### src/rtl/fle_param_frac.sv
// rtl/fle_param_frac.sv - fracturable K-input LUT element with serial config chain and two output FFs
// Optional feature macro: FLE_CFG_PARITY_EN (adds an even-parity bit to the config chain and enables cfg_err)
module fle_param_frac #(
  parameter int K = 4
) (
  input  logic         clk,
  input  logic         reset,
  input  logic         set,
  input  logic [K-1:0] fle_in,
  input  logic         fle_en,
  input  logic         ccff_en,
  input  logic         ccff_head,
  output logic         ccff_tail,
  output logic [1:0]   fle_out,
  output logic         cfg_done,
  output logic         cfg_err
);

  localparam int LUT_N = 1 << K;
`ifdef FLE_CFG_PARITY_EN
  localparam int CFG_W = LUT_N + 6;
`else
  localparam int CFG_W = LUT_N + 5;
`endif
  localparam int              CNT_W    = $clog2(CFG_W + 1);
  localparam logic [CNT_W-1:0] CNT_FULL = CNT_W'(CFG_W);

  // Field positions inside the configuration word.
  localparam int F_FRAC  = LUT_N;
  localparam int F_BYP0  = LUT_N + 1;
  localparam int F_BYP1  = LUT_N + 2;
  localparam int F_INIT0 = LUT_N + 3;
  localparam int F_INIT1 = LUT_N + 4;

  typedef enum logic [1:0] {
    S_IDLE  = 2'd0,
    S_SHIFT = 2'd1,
    S_RUN   = 2'd2
  } state_t;

  state_t            state_q, state_d;
  logic [CNT_W-1:0]  cnt_q, cnt_d;
  logic [CFG_W-1:0]  cfg;
  logic [1:0]        q;
  logic              load_init;
  logic              err_set;
  logic              err_clr;
  logic              parity_ok;

  logic [LUT_N-1:0]  lut_tbl;
  logic [K-1:0]      idx_lo;
  logic [K-1:0]      idx_hi;
  logic              lut0, lut1;
  logic              frac, byp0, byp1, init0, init1;
  logic              run;

  assign lut_tbl = cfg[LUT_N-1:0];
  assign frac    = cfg[F_FRAC];
  assign byp0    = cfg[F_BYP0];
  assign byp1    = cfg[F_BYP1];
  assign init0   = cfg[F_INIT0];
  assign init1   = cfg[F_INIT1];
  assign run     = (state_q == S_RUN);

  // Config chain: shifts in any state whenever ccff_en is high; tail is the MSB.
  always_ff @(posedge clk or posedge reset) begin
    if (reset) begin
      cfg <= '0;
    end else if (ccff_en) begin
      cfg <= {cfg[CFG_W-2:0], ccff_head};
    end
  end

  assign ccff_tail = cfg[CFG_W-1];

  // In fractured mode the top input picks nothing; the halves are addressed by the low K-1 bits.
  always_comb begin
    idx_lo = {1'b0, fle_in[K-2:0]};
    idx_hi = {1'b1, fle_in[K-2:0]};
    if (frac) begin
      lut0 = lut_tbl[idx_lo];
      lut1 = lut_tbl[idx_hi];
    end else begin
      lut0 = lut_tbl[fle_in];
      lut1 = lut_tbl[fle_in];
    end
  end

`ifdef FLE_CFG_PARITY_EN
  // The loaded word is valid only when the XOR over every bit, parity included, is zero.
  assign parity_ok = ~(^cfg);
`else
  assign parity_ok = 1'b1;
`endif

  // FSM state and load-length counter register.
  always_ff @(posedge clk or posedge reset) begin
    if (reset) begin
      state_q <= S_IDLE;
      cnt_q   <= '0;
    end else begin
      state_q <= state_d;
      cnt_q   <= cnt_d;
    end
  end

  // Next-state: count a shift burst, then accept it only if it was long enough and parity holds.
  always_comb begin
    state_d   = state_q;
    cnt_d     = cnt_q;
    load_init = 1'b0;
    err_set   = 1'b0;
    err_clr   = 1'b0;
    case (state_q)
      S_IDLE: begin
        if (ccff_en) begin
          state_d = S_SHIFT;
          cnt_d   = CNT_W'(1);
          err_clr = 1'b1;
        end
      end
      S_SHIFT: begin
        if (ccff_en) begin
          if (cnt_q < CNT_FULL) begin
            cnt_d = cnt_q + CNT_W'(1);
          end
        end else if ((cnt_q >= CNT_FULL) && parity_ok) begin
          state_d   = S_RUN;
          load_init = 1'b1;
        end else begin
          state_d = S_IDLE;
          err_set = (cnt_q >= CNT_FULL);
        end
      end
      S_RUN: begin
        if (ccff_en) begin
          state_d = S_SHIFT;
          cnt_d   = CNT_W'(1);
          err_clr = 1'b1;
        end
      end
      default: begin
        state_d = S_IDLE;
        cnt_d   = '0;
      end
    endcase
  end

`ifdef FLE_CFG_PARITY_EN
  logic err_q;

  // Sticky parity-failure flag, cleared when a new shift burst begins.
  always_ff @(posedge clk or posedge reset) begin
    if (reset) begin
      err_q <= 1'b0;
    end else if (err_clr) begin
      err_q <= 1'b0;
    end else if (err_set) begin
      err_q <= 1'b1;
    end
  end

  assign cfg_err = err_q;
`else
  logic unused_err;
  assign unused_err = err_set | err_clr;
  assign cfg_err    = 1'b0;
`endif

  // Data FFs: init values on config acceptance, then LUT capture (or preset) while running.
  always_ff @(posedge clk or posedge reset) begin
    if (reset) begin
      q <= 2'b00;
    end else if (load_init) begin
      q <= {init1, init0};
    end else if (run && !ccff_en && fle_en) begin
      q <= set ? 2'b11 : {lut1, lut0};
    end
  end

  assign cfg_done   = run;
  assign fle_out[0] = run & (byp0 ? lut0 : q[0]);
  assign fle_out[1] = run & (byp1 ? lut1 : q[1]);

endmodule

### config.mk
export PLATFORM = ihp-sg13g2
export DESIGN_NAME = fle_param_frac
export DESIGN_NICKNAME = d
export VERILOG_FILES = /design/src/rtl/fle_param_frac.sv
export SDC_FILE = /design/constraint.sdc
export NUM_CORES = 1
export LEC_CHECK = 0
export ABC_AREA = 1
export BUFFER_PORTS_ARGS = -buffer_cell sg13g2_buf_1
export CORE_MARGIN = 25
export CORE_UTILIZATION = 60
export CTS_CLUSTER_DIAMETER = 100
export DETAILED_ROUTE_END_ITERATION = 8
export PLACE_DENSITY = 0.91
export SLEW_MARGIN = 40
export SYNTH_ARGS = -nofsm -noshare
export SYNTH_HDL_FRONTEND = slang
export SYNTH_SLANG_ARGS = --single-unit
### constraint.sdc
create_clock -name clk -period 3.2 [get_ports clk]
set_input_delay 0.96 -clock clk [delete_from_list [all_inputs] [get_ports clk]]
set_output_delay 0.96 -clock clk [all_outputs]
set_load 0.005 [all_outputs]
==> results.toml, run 1 <==
[grt]
antenna_found_initial = 0
grt_pass1_vias = 1246
grt_pass1_wl_um = 7390
grt_max_degree = 9
grt_overflow = 0
grtUsageTotal = 0.0476

[clock_network]
postCtsHoldBufs = 0
cts_tree = "built"
cts_resized = 0
cts_buffers = 9
path_clk_slew_ns = 0.05
htreeDepth = 3
cts_root_buf = "buf_2"
clockBufferDepth = 2
clkLatencyLatePin_ns = 0.23
clkSinkCount = 30
postCtsSetupRepairBufs = 0

[pwr]
power.total_mw = 0.810
ir_worst_vdd_mv = 2.10
netSwitchingFraction = 0.194
switchingPower_mw = 0.157
p_seq_frac = 0.719
power_density_nw_per_um2 = 273
combPwrFrac = 0.107
clkPwrFrac = 0.174
power_leakage_nw = 99.4
internal-power_mw = 0.653

[sta]
setup_viol = 0
hold_viol_final = 0
fanout_violations = 0
slew_viol_final = 0
fin_setup_tns_ns = 0
fmax_ghz = 0.336
worst_pin_slew_ns = 0.227
fin_skew_ns = 0.00764
finalCritPeriodShare = 0.931
rsz0062_at_grt = "false"
relSlewSlack = 0.910
period_minus_slack_ns = 2.98

[setup_path]
path_class = "in2out"
slowest_stage = "buf_1"
r2r_slack_ns = 2.01
end_kind = "output pin"
path_cells = "buf_1 -> buf_1 -> nor2_1 -> nor2b_1 -> nand2_1 -> nand3_1 -> nand2_1 -> nand2_1 -> nand3_1 -> nand3_1 -> nor2b_1 -> buf_1"
crit_fanout = 8
worstReg2RegEnd = "q[1]"
r2r_cells = 7
r2r-start = "state_q[0]"
worstSetupStartpointType = "input port"
critical_path.max_stage_delay_ns = 0.18
critPathRequiredTime_ns = 2.24
arrival_ns = 2.02

[final_layout]
syn_to_final_growth_pct = 6.57
nets = 229
n_antenna_cell = 0
utilization = 0.683
drive_above_1_share = 0.0822
fin_area_um2 = 2970

[logic_synthesis]
ys_types = 22
netlist_instances = 191
synth_most_common_cell = "nand2_1"
synth_top_area_frac = 0.527
ys_ff_latch = 30
netlist_area_um2 = 2790
yosys-top-cells-count = "46 x nand2_1, 30 x dfrbpq_1, 29 x inv_1, 22 x o21ai_1, 20 x nand3_1"
avgSynthCellArea_um2 = 14.6
synthTopCellsByArea = "dfrbpq_1 53%, nand2_1 12%, o21ai_1 7.2%, nand3_1 6.5%, inv_1 5.7%"
post-synth-top-area-cell = "dfrbpq_1"
yosysSeqAreaShare = 0.527
mappedNetlistNets = 201
synth_ff_type = "dfrbpq_1"
synth_warnings = 1

[floorplanning]
pin_count = 15
taps = 0
row_count = 17
core_um2 = 4350
die_area_um2 = 14000
chipWidth_um = 118
initial_utilization = 0.641
dieHeight_um = 118

[detailed_routing]
dr.pass1.iters = 4
ant_nets = 0
avgRoutedWirePerCell_um = 20.3
vias_per_cell = 5.90
drt-total-wl_um = 4450
drt-initial-drc-count = 92
vias = 1293
route.detailed.drc = 0

[run_status]
status = "complete, no violations"

[placement]
place_area_um2 = 2880
place_congestion = 0.488
port_buffers = 13
hpwl_um = 3490

[hold_path]
hold_path.class = "reg2reg"
min_to = "cfg[12]"
hp-start = "cfg[11]"
min_delay_path_depth = 2

[run]
cap_violations = 0
==> state kept, by name, summed over array words and instances (netlist names) <==
name,flops
cnt_q,5
state_q,2
cfg,21
q,2
==> critical path: cells and delay by family <==
| kind | cells | cell delay [ns] |
|---|---|---|
| AND/OR/NAND/NOR | 9 | 0.69 |
| buffers and inverters | 3 | 0.36 |
==> routing by layer <==
| layer | share of wire | wire (um) | vias to the layer above | track usage |
|---|---|---|---|---|
| Metal2 | 0.51 | 2280 | 574 | 0.124 |
| Metal1 | - | - | 680 | - |
| Metal3 | 0.45 | 1980 | 39 | 0.0727 |
| Metal4 | 0.041 | 183 | 0 | 0 |
| Metal5 | 0 | 0 | - | 0 |
==> per-stage QoR <==
stage	hold WS [ns]	instances	worst slack, ns
floorplan	0.263	191	0.672
global placement	0.272	208	0.333
detailed placement	0.284	208	0.240
CTS	0.295	219	0.240
global route	0.309	219	0.0729
finish	0.293	219	0.220
==> area by class of cell <==
cell class / instances / area (um2)
sequential: 30 / 1470
fill: 213 / 1380
multi-input combinational: 123 / 1060
timing repair buffer: 24 / 174
inverter: 30 / 169
clock buffer: 9 / 81.6
clock inverter: 2 / 10.9
tie: 1 / 7.26
==> placed cells by master (no fill, tap or decap), types with 3 or more instances in the layout <==
cell type / instances
nor3_1: 3
nand3_1: 20
nor2_1: 9
buf_1: 24
dfrbpq_1: 30
o21ai_1: 22
inv_1: 31
buf_2: 9
a21oi_1: 8
nor2b_1: 4
nand2_1: 46
==> how the worst max path moves through the flow <==
stage	start	endpoint	slack [ns]	cells past startpoint
3_5_place_dp	fle_in[2]	fle_out[1]	0.24	12
5_1_grt	fle_in[2]	fle_out[1]	0.07	12
2_1_floorplan	fle_in[2]	fle_out[0]	0.67	10
4_1_cts	fle_in[2]	fle_out[1]	0.24	12
6_report	fle_in[2]	fle_out[0]	0.22	12
3_3_place_gp	fle_in[2]	fle_out[0]	0.33	12
==> cells by family (layout without fill, tap and decap cells) <==
kind of cell              Yosys count  in the layout  synth area share
buffers and inverters              37             65            0.0904
muxes                               1              1           0.00651
DFF                                30             30             0.527
other                               1              1           0.00260
AOI/OAI and AO/OA                  31             31             0.103
xor gates and xnor gates            1              1           0.00520
and+or+nand+nor                    90             90             0.265
==> power by group through the flow <==
stage | logic, mW | registers, mW | clock network (mW)
floorplan | 0.0662 | 0.584 | 0
global placement | 0.0796 | 0.587 | 0
detailed placement | 0.0854 | 0.589 | 0
CTS | 0.0867 | 0.583 | 0.142
global route | 0.0992 | 0.585 | 0.164
finish | 0.0870 | 0.582 | 0.141
Note: power is estimated with default switching activity, not from simulation.
==> run 2, diff against run 1 <==
Settings changed: ABC_AREA 1 to 0.
==> run 2 against run 1 <==
Against the previous run:
- synthesized area fell by 1.0%
- via count down 17%
- combinational power rose by 91%
- count of clock-buffer cells in the layout stayed put
- non-clock buffer count down 2
- maximum frequency grew 5.0%
- critical endpoint unchanged
- utilization is 0.35 points lower
- critical path type unchanged
- cell count is 25% lower
==> results.toml, run 2 <==
[run_status]
status = "complete, no violations"

[logic_synthesis]
avgSynthCellArea_um2 = 20.3
ys_ff_latch = 30
synth_warnings = 1
synth_most_common_cell = "dfrbpq_1"
netlist_area_um2 = 2760
yosysSeqAreaShare = 0.533
synth_top_area_frac = 0.533
yosys-top-cells-count = "30 x dfrbpq_1, 25 x mux2_1, 8 x a21oi_1, 8 x inv_1, 8 x nor2b_1"
mappedNetlistNets = 146
ys_types = 30
netlist_instances = 136
synth_ff_type = "dfrbpq_1"
synthTopCellsByArea = "dfrbpq_1 53%, mux2_1 16%, mux4_1 2.8%, a21oi_1 2.6%, nor2b_1 2.6%"
post-synth-top-area-cell = "dfrbpq_1"

[detailed_routing]
vias_per_cell = 6.57
dr.pass1.iters = 4
avgRoutedWirePerCell_um = 25.2
vias = 1077
route.detailed.drc = 0
ant_nets = 0
drt-total-wl_um = 4130
drt-initial-drc-count = 75

[setup_path]
crit_fanout = 7
worstSetupStartpointType = "input port"
path_class = "in2out"
slowest_stage = "mux2_1"
r2r-start = "cnt_q[0]"
end_kind = "output pin"
arrival_ns = 1.88
critical_path_depth = 7
r2r_cells = 5
critPathRequiredTime_ns = 2.24
critical_path.max_stage_delay_ns = 0.22
path_cells = "buf_1 -> mux2_1 -> mux4_1 -> and2_2 -> nor2_1 -> a21oi_1 -> buf_1"
worstReg2RegEnd = "q[0]"
path_delay_family = "multiplexers"
cp-startpoint = "fle_in[2]"
path_buf_inv = 2
cp-endpoint = "fle_out[0]"
r2r_slack_ns = 2.01
worst_path_most_repeated_cell = "buf_1"

[clock_network]
postCtsSetupRepairBufs = 0
cts_tree = "built"
postCtsHoldBufs = 0
path_clk_slew_ns = 0.04
clockBufferDepth = 2
cts_resized = 0
clkSinkCount = 30
cts_buffers = 9
cts_root_buf = "buf_2"
htreeDepth = 3
clkLatencyLatePin_ns = 0.23

[sta]
setup_viol = 0
hold_viol_final = 0
worst_pin_slew_ns = 0.221
fin_skew_ns = 0.00867
slew_viol_final = 0
rsz0062_at_grt = "false"
fmax_ghz = 0.352
period_minus_slack_ns = 2.84
fin_setup_tns_ns = 0
finalCritPeriodShare = 0.887
fanout_violations = 0
relSlewSlack = 0.912
whs_ns = 0.298

[placement]
place_congestion = 0.490
hpwl_um = 3160
port_buffers = 13

[final_layout]
top_regs = "cfg x21, cnt_q x5"
largest_reg_flops = 21
mostFrequentLayoutCells = "30 x dfrbpq_1, 25 x mux2_1, 22 x buf_1"
drive_above_1_share = 0.0732
top_register = "cfg"
syn_to_final_growth_pct = 6.38
n_antenna_cell = 0
nets = 174
layout_commonest_cell = "dfrbpq_1"

[grt]
grt_pass1_vias = 1143
grt_pass1_wl_um = 6950
grtUsageTotal = 0.0458
grt_max_degree = 9
grt_overflow = 0
antenna_found_initial = 0

[floorplanning]
pin_count = 15
core_um2 = 4320
row_count = 17
dieHeight_um = 118
initial_utilization = 0.639
chipWidth_um = 118
taps = 0
die_area_um2 = 13900

[pwr]
power_leakage_nw = 104
power.total_mw = 1.03
netSwitchingFraction = 0.202
power_density_nw_per_um2 = 349
switchingPower_mw = 0.207
combPwrFrac = 0.162
internal-power_mw = 0.819
clkPwrFrac = 0.136
p_seq_frac = 0.703
ir_worst_vdd_mv = 2.11

[hold_path]
hold_path.class = "reg2reg"
min_delay_path_depth = 2

[run]
cap_violations = 0
[run 2: logic make-up (layout without fill, tap and decap cells)]
| group | after synthesis | count (layout) | synth area share |
|---|---|---|---|
| xor+xnor | 2 | 2 | 0.0105 |
| compound gates | 23 | 23 | 0.0841 |
| other cells | 1 | 1 | 0.00263 |
| buf+inv | 13 | 41 | 0.0434 |
| flops | 30 | 30 | 0.533 |
| mux | 28 | 28 | 0.199 |
| simple gates | 39 | 39 | 0.128 |
[run 2: tightest hold or removal path: cells and delay by family, from the launching register on]
| kind | cells | cell delay, ns |
|---|---|---|
| compound gates | 1 | 0.04 |
| flops | 1 | 0.18 |
| simple gates | 1 | 0.04 |
[run 2: how the worst min path moves through the flow]
stage / from / end
after floorplan: cfg[19] / cfg[20]
after global placement: cfg[19] / cfg[20]
after detailed placement: cfg[19] / cfg[20]
after CTS: cfg[19] / cfg[20]
after global routing: cfg[19] / cfg[20]
final: cfg[19] / cfg[20]
[run 2: area by class of cell]
type,count,area [um2]
flip-flops and latches,30,1470
fillers,199,1380
clock buffers,9,81.6
multi-input cells,92,1160
tie cells,1,7.26
clock inverters,2,10.9
inverters,8,43.5
repair buffers,22,160
[run 2: layer usage]
layer | vias up | GRT usage | wire, um
Metal4 | 0 | 0 | 80
Metal1 | 556 | - | -
Metal3 | 18 | 0.0681 | 1780
Metal5 | - | 0 | 0
Metal2 | 503 | 0.122 | 2270
[run 2: metrics by stage]
stage	utilization	cells	cell area [um2]	setup slack (ns)
finish	0.680	164	2940	0.361
global route	0.680	164	2940	0.285
CTS	0.680	164	2940	0.360
detailed placement	0.658	153	2840	0.360
global placement	0.658	153	2840	0.382
floorplan	-	136	2760	0.650
[run 2: power groups by stage]
stage | clock network [mW] | registers, mW | logic (mW)
after CTS | 0.143 | 0.721 | 0.166
after detailed placement | 0 | 0.726 | 0.165
final | 0.139 | 0.720 | 0.166
after global placement | 0 | 0.722 | 0.156
after global routing | 0.159 | 0.733 | 0.185
after floorplan | 0 | 0.705 | 0.140
==> run 3, diff against run 2 <==
Settings changed: ABC_AREA 0 to 1, RECOVER_POWER set to 50.
==> run 3 against run 2 <==
Against the previous run:
- largest power group unchanged
- non-clock buffer count increased by 2
- global-route usage increased by 0.18 points
- maximum frequency decreased by 4.8%
- cell count increased by 34%
- sequential cell count unchanged
- combinational power decreased by 48%
- hold slack got worse by 0.0045 ns
==> results.toml, run 3 (same netlist as run 1, synthesis figures left out) <==
[run_status]
status = "complete, no violations"

[setup_path]
crit_fanout = 8
r2r-start = "state_q[0]"
r2r_slack_ns = 2.04
worstReg2RegEnd = "q[1]"
arrival_ns = 2.02
path_class = "in2out"
end_kind = "output pin"
worstSetupStartpointType = "input port"
critPathRequiredTime_ns = 2.24
r2r_cells = 7

[floorplanning]
taps = 0
core_um2 = 4350
row_count = 17
chipWidth_um = 118
dieHeight_um = 118
initial_utilization = 0.641
pin_count = 15
die_area_um2 = 14000

[final_layout]
top_register = "cfg"
syn_to_final_growth_pct = 6.44
n_antenna_cell = 0
nets = 229
top_regs = "cfg x21, cnt_q x5"
drive_above_1_share = 0.0776
utilization = 0.683
mostFrequentLayoutCells = "47 x nand2_1, 31 x inv_1, 30 x dfrbpq_1"
largest_reg_flops = 21
layout_commonest_cell = "nand2_1"

[sta]
setup_viol = 0
fin_setup_tns_ns = 0
hold_viol_final = 0
rsz0062_at_grt = "false"
period_minus_slack_ns = 2.98
slew_viol_final = 0
worst_pin_slew_ns = 0.225
fanout_violations = 0
fin_skew_ns = 0.00759
finalCritPeriodShare = 0.932
fmax_ghz = 0.335
relSlewSlack = 0.910

[detailed_routing]
ant_nets = 0
avgRoutedWirePerCell_um = 20.4
vias_per_cell = 5.90
metal4_length_um = 181
dr.pass1.iters = 4
dr_wl_metal3_um = 1970
wirelength_metal2_um = 2320
route.detailed.drc = 0
drt-initial-drc-count = 82
vias = 1292
drt-total-wl_um = 4480

[clock_network]
cts_resized = 0
clockBufferDepth = 2
postCtsHoldBufs = 0
clkSinkCount = 30
cts_root_buf = "buf_2"
htreeDepth = 3
cts_tree = "built"
postCtsSetupRepairBufs = 0
cts_buffers = 9
path_clk_slew_ns = 0.05
clkLatencyLatePin_ns = 0.23

[placement]
hpwl_um = 3490
port_buffers = 13
place_congestion = 0.488

[grt]
grt_overflow = 0
antenna_found_initial = 0
grtUsageTotal = 0.0476
grt_max_degree = 9
grt_pass1_wl_um = 7390
grt_pass1_vias = 1246

[run]
cap_violations = 0

[pwr]
switchingPower_mw = 0.158
netSwitchingFraction = 0.195
ir_worst_vdd_mv = 2.10
clkPwrFrac = 0.174
p_seq_frac = 0.719
power_density_nw_per_um2 = 273
power_leakage_nw = 99.3
combPwrFrac = 0.107
internal-power_mw = 0.653

[hold_path]
min_delay_path_depth = 2
hold_path.class = "reg2reg"
hp-start = "cfg[11]"
min_to = "cfg[12]"
run 3: changes by cell type in the layout (fill, tap and decap cells not counted), moves of 2 or more:
cell	before	now
and2_1	2	0
nand2_1	7	47
o21ai_1	7	22
a21o_1	5	0
mux2_1	25	1
inv_1	10	31
nand3_1	2	20
a22oi_1	3	0
nor2b_1	8	4
nor4_1	2	0
buf_1	22	24
mux4_1	2	0
nor2_1	6	9
run 3: power groups by stage:
stage	logic (mW)	clock network (mW)	registers, mW
finish	0.0869	0.141	0.582
global route	0.0991	0.164	0.585
CTS	0.0867	0.142	0.583
detailed placement	0.0854	0	0.589
global placement	0.0796	0	0.587
floorplan	0.0662	0	0.584
run 3: how the worst max path moves through the flow:
stage | from | end | slack (ns)
after floorplan | fle_in[2] | fle_out[0] | 0.67
after global placement | fle_in[2] | fle_out[0] | 0.33
after detailed placement | fle_in[2] | fle_out[1] | 0.24
after CTS | fle_in[2] | fle_out[1] | 0.24
after global routing | fle_in[2] | fle_out[1] | 0.07
final | fle_in[2] | fle_out[0] | 0.22
run 3: worst max-delay path: stages:
cell and delay (ns):
buf_1 0.09, buf_1 0.18, nor2_1 0.07, nor2b_1 0.07, nand2_1 0.05, nand3_1 0.06
nand2_1 0.07, nand2_1 0.04, nand3_1 0.15, nand3_1 0.07, nor2b_1 0.12, buf_1 0.09
run 3: per-stage QoR:
stage / setup WS (ns) / area (um2) / instances / hold WS, ns / power, mW
floorplan: 0.672 / 2790 / 191 / 0.263 / 0.650
finish: 0.219 / 2970 / 219 / 0.293 / 0.810
CTS: 0.240 / 2970 / 219 / 0.295 / 0.812
global route: 0.0729 / 2970 / 219 / 0.309 / 0.848
detailed placement: 0.240 / 2880 / 208 / 0.284 / 0.675
global placement: 0.333 / 2880 / 208 / 0.272 / 0.667
run 3: routing by layer:
layer,global-route usage,part of all wire
Metal2,0.124,0.52
Metal5,0,0.00089
Metal3,0.0727,0.44
Metal4,0,0.040
run 3: cell type report:
type	instances	area (um2)
inverter	30	169
fill	214	1380
tie	1	7.26
clock inverter	2	10.9
multi-input combinational	123	1060
clock buffer	9	81.6
sequential	30	1470
timing repair buffer	24	174
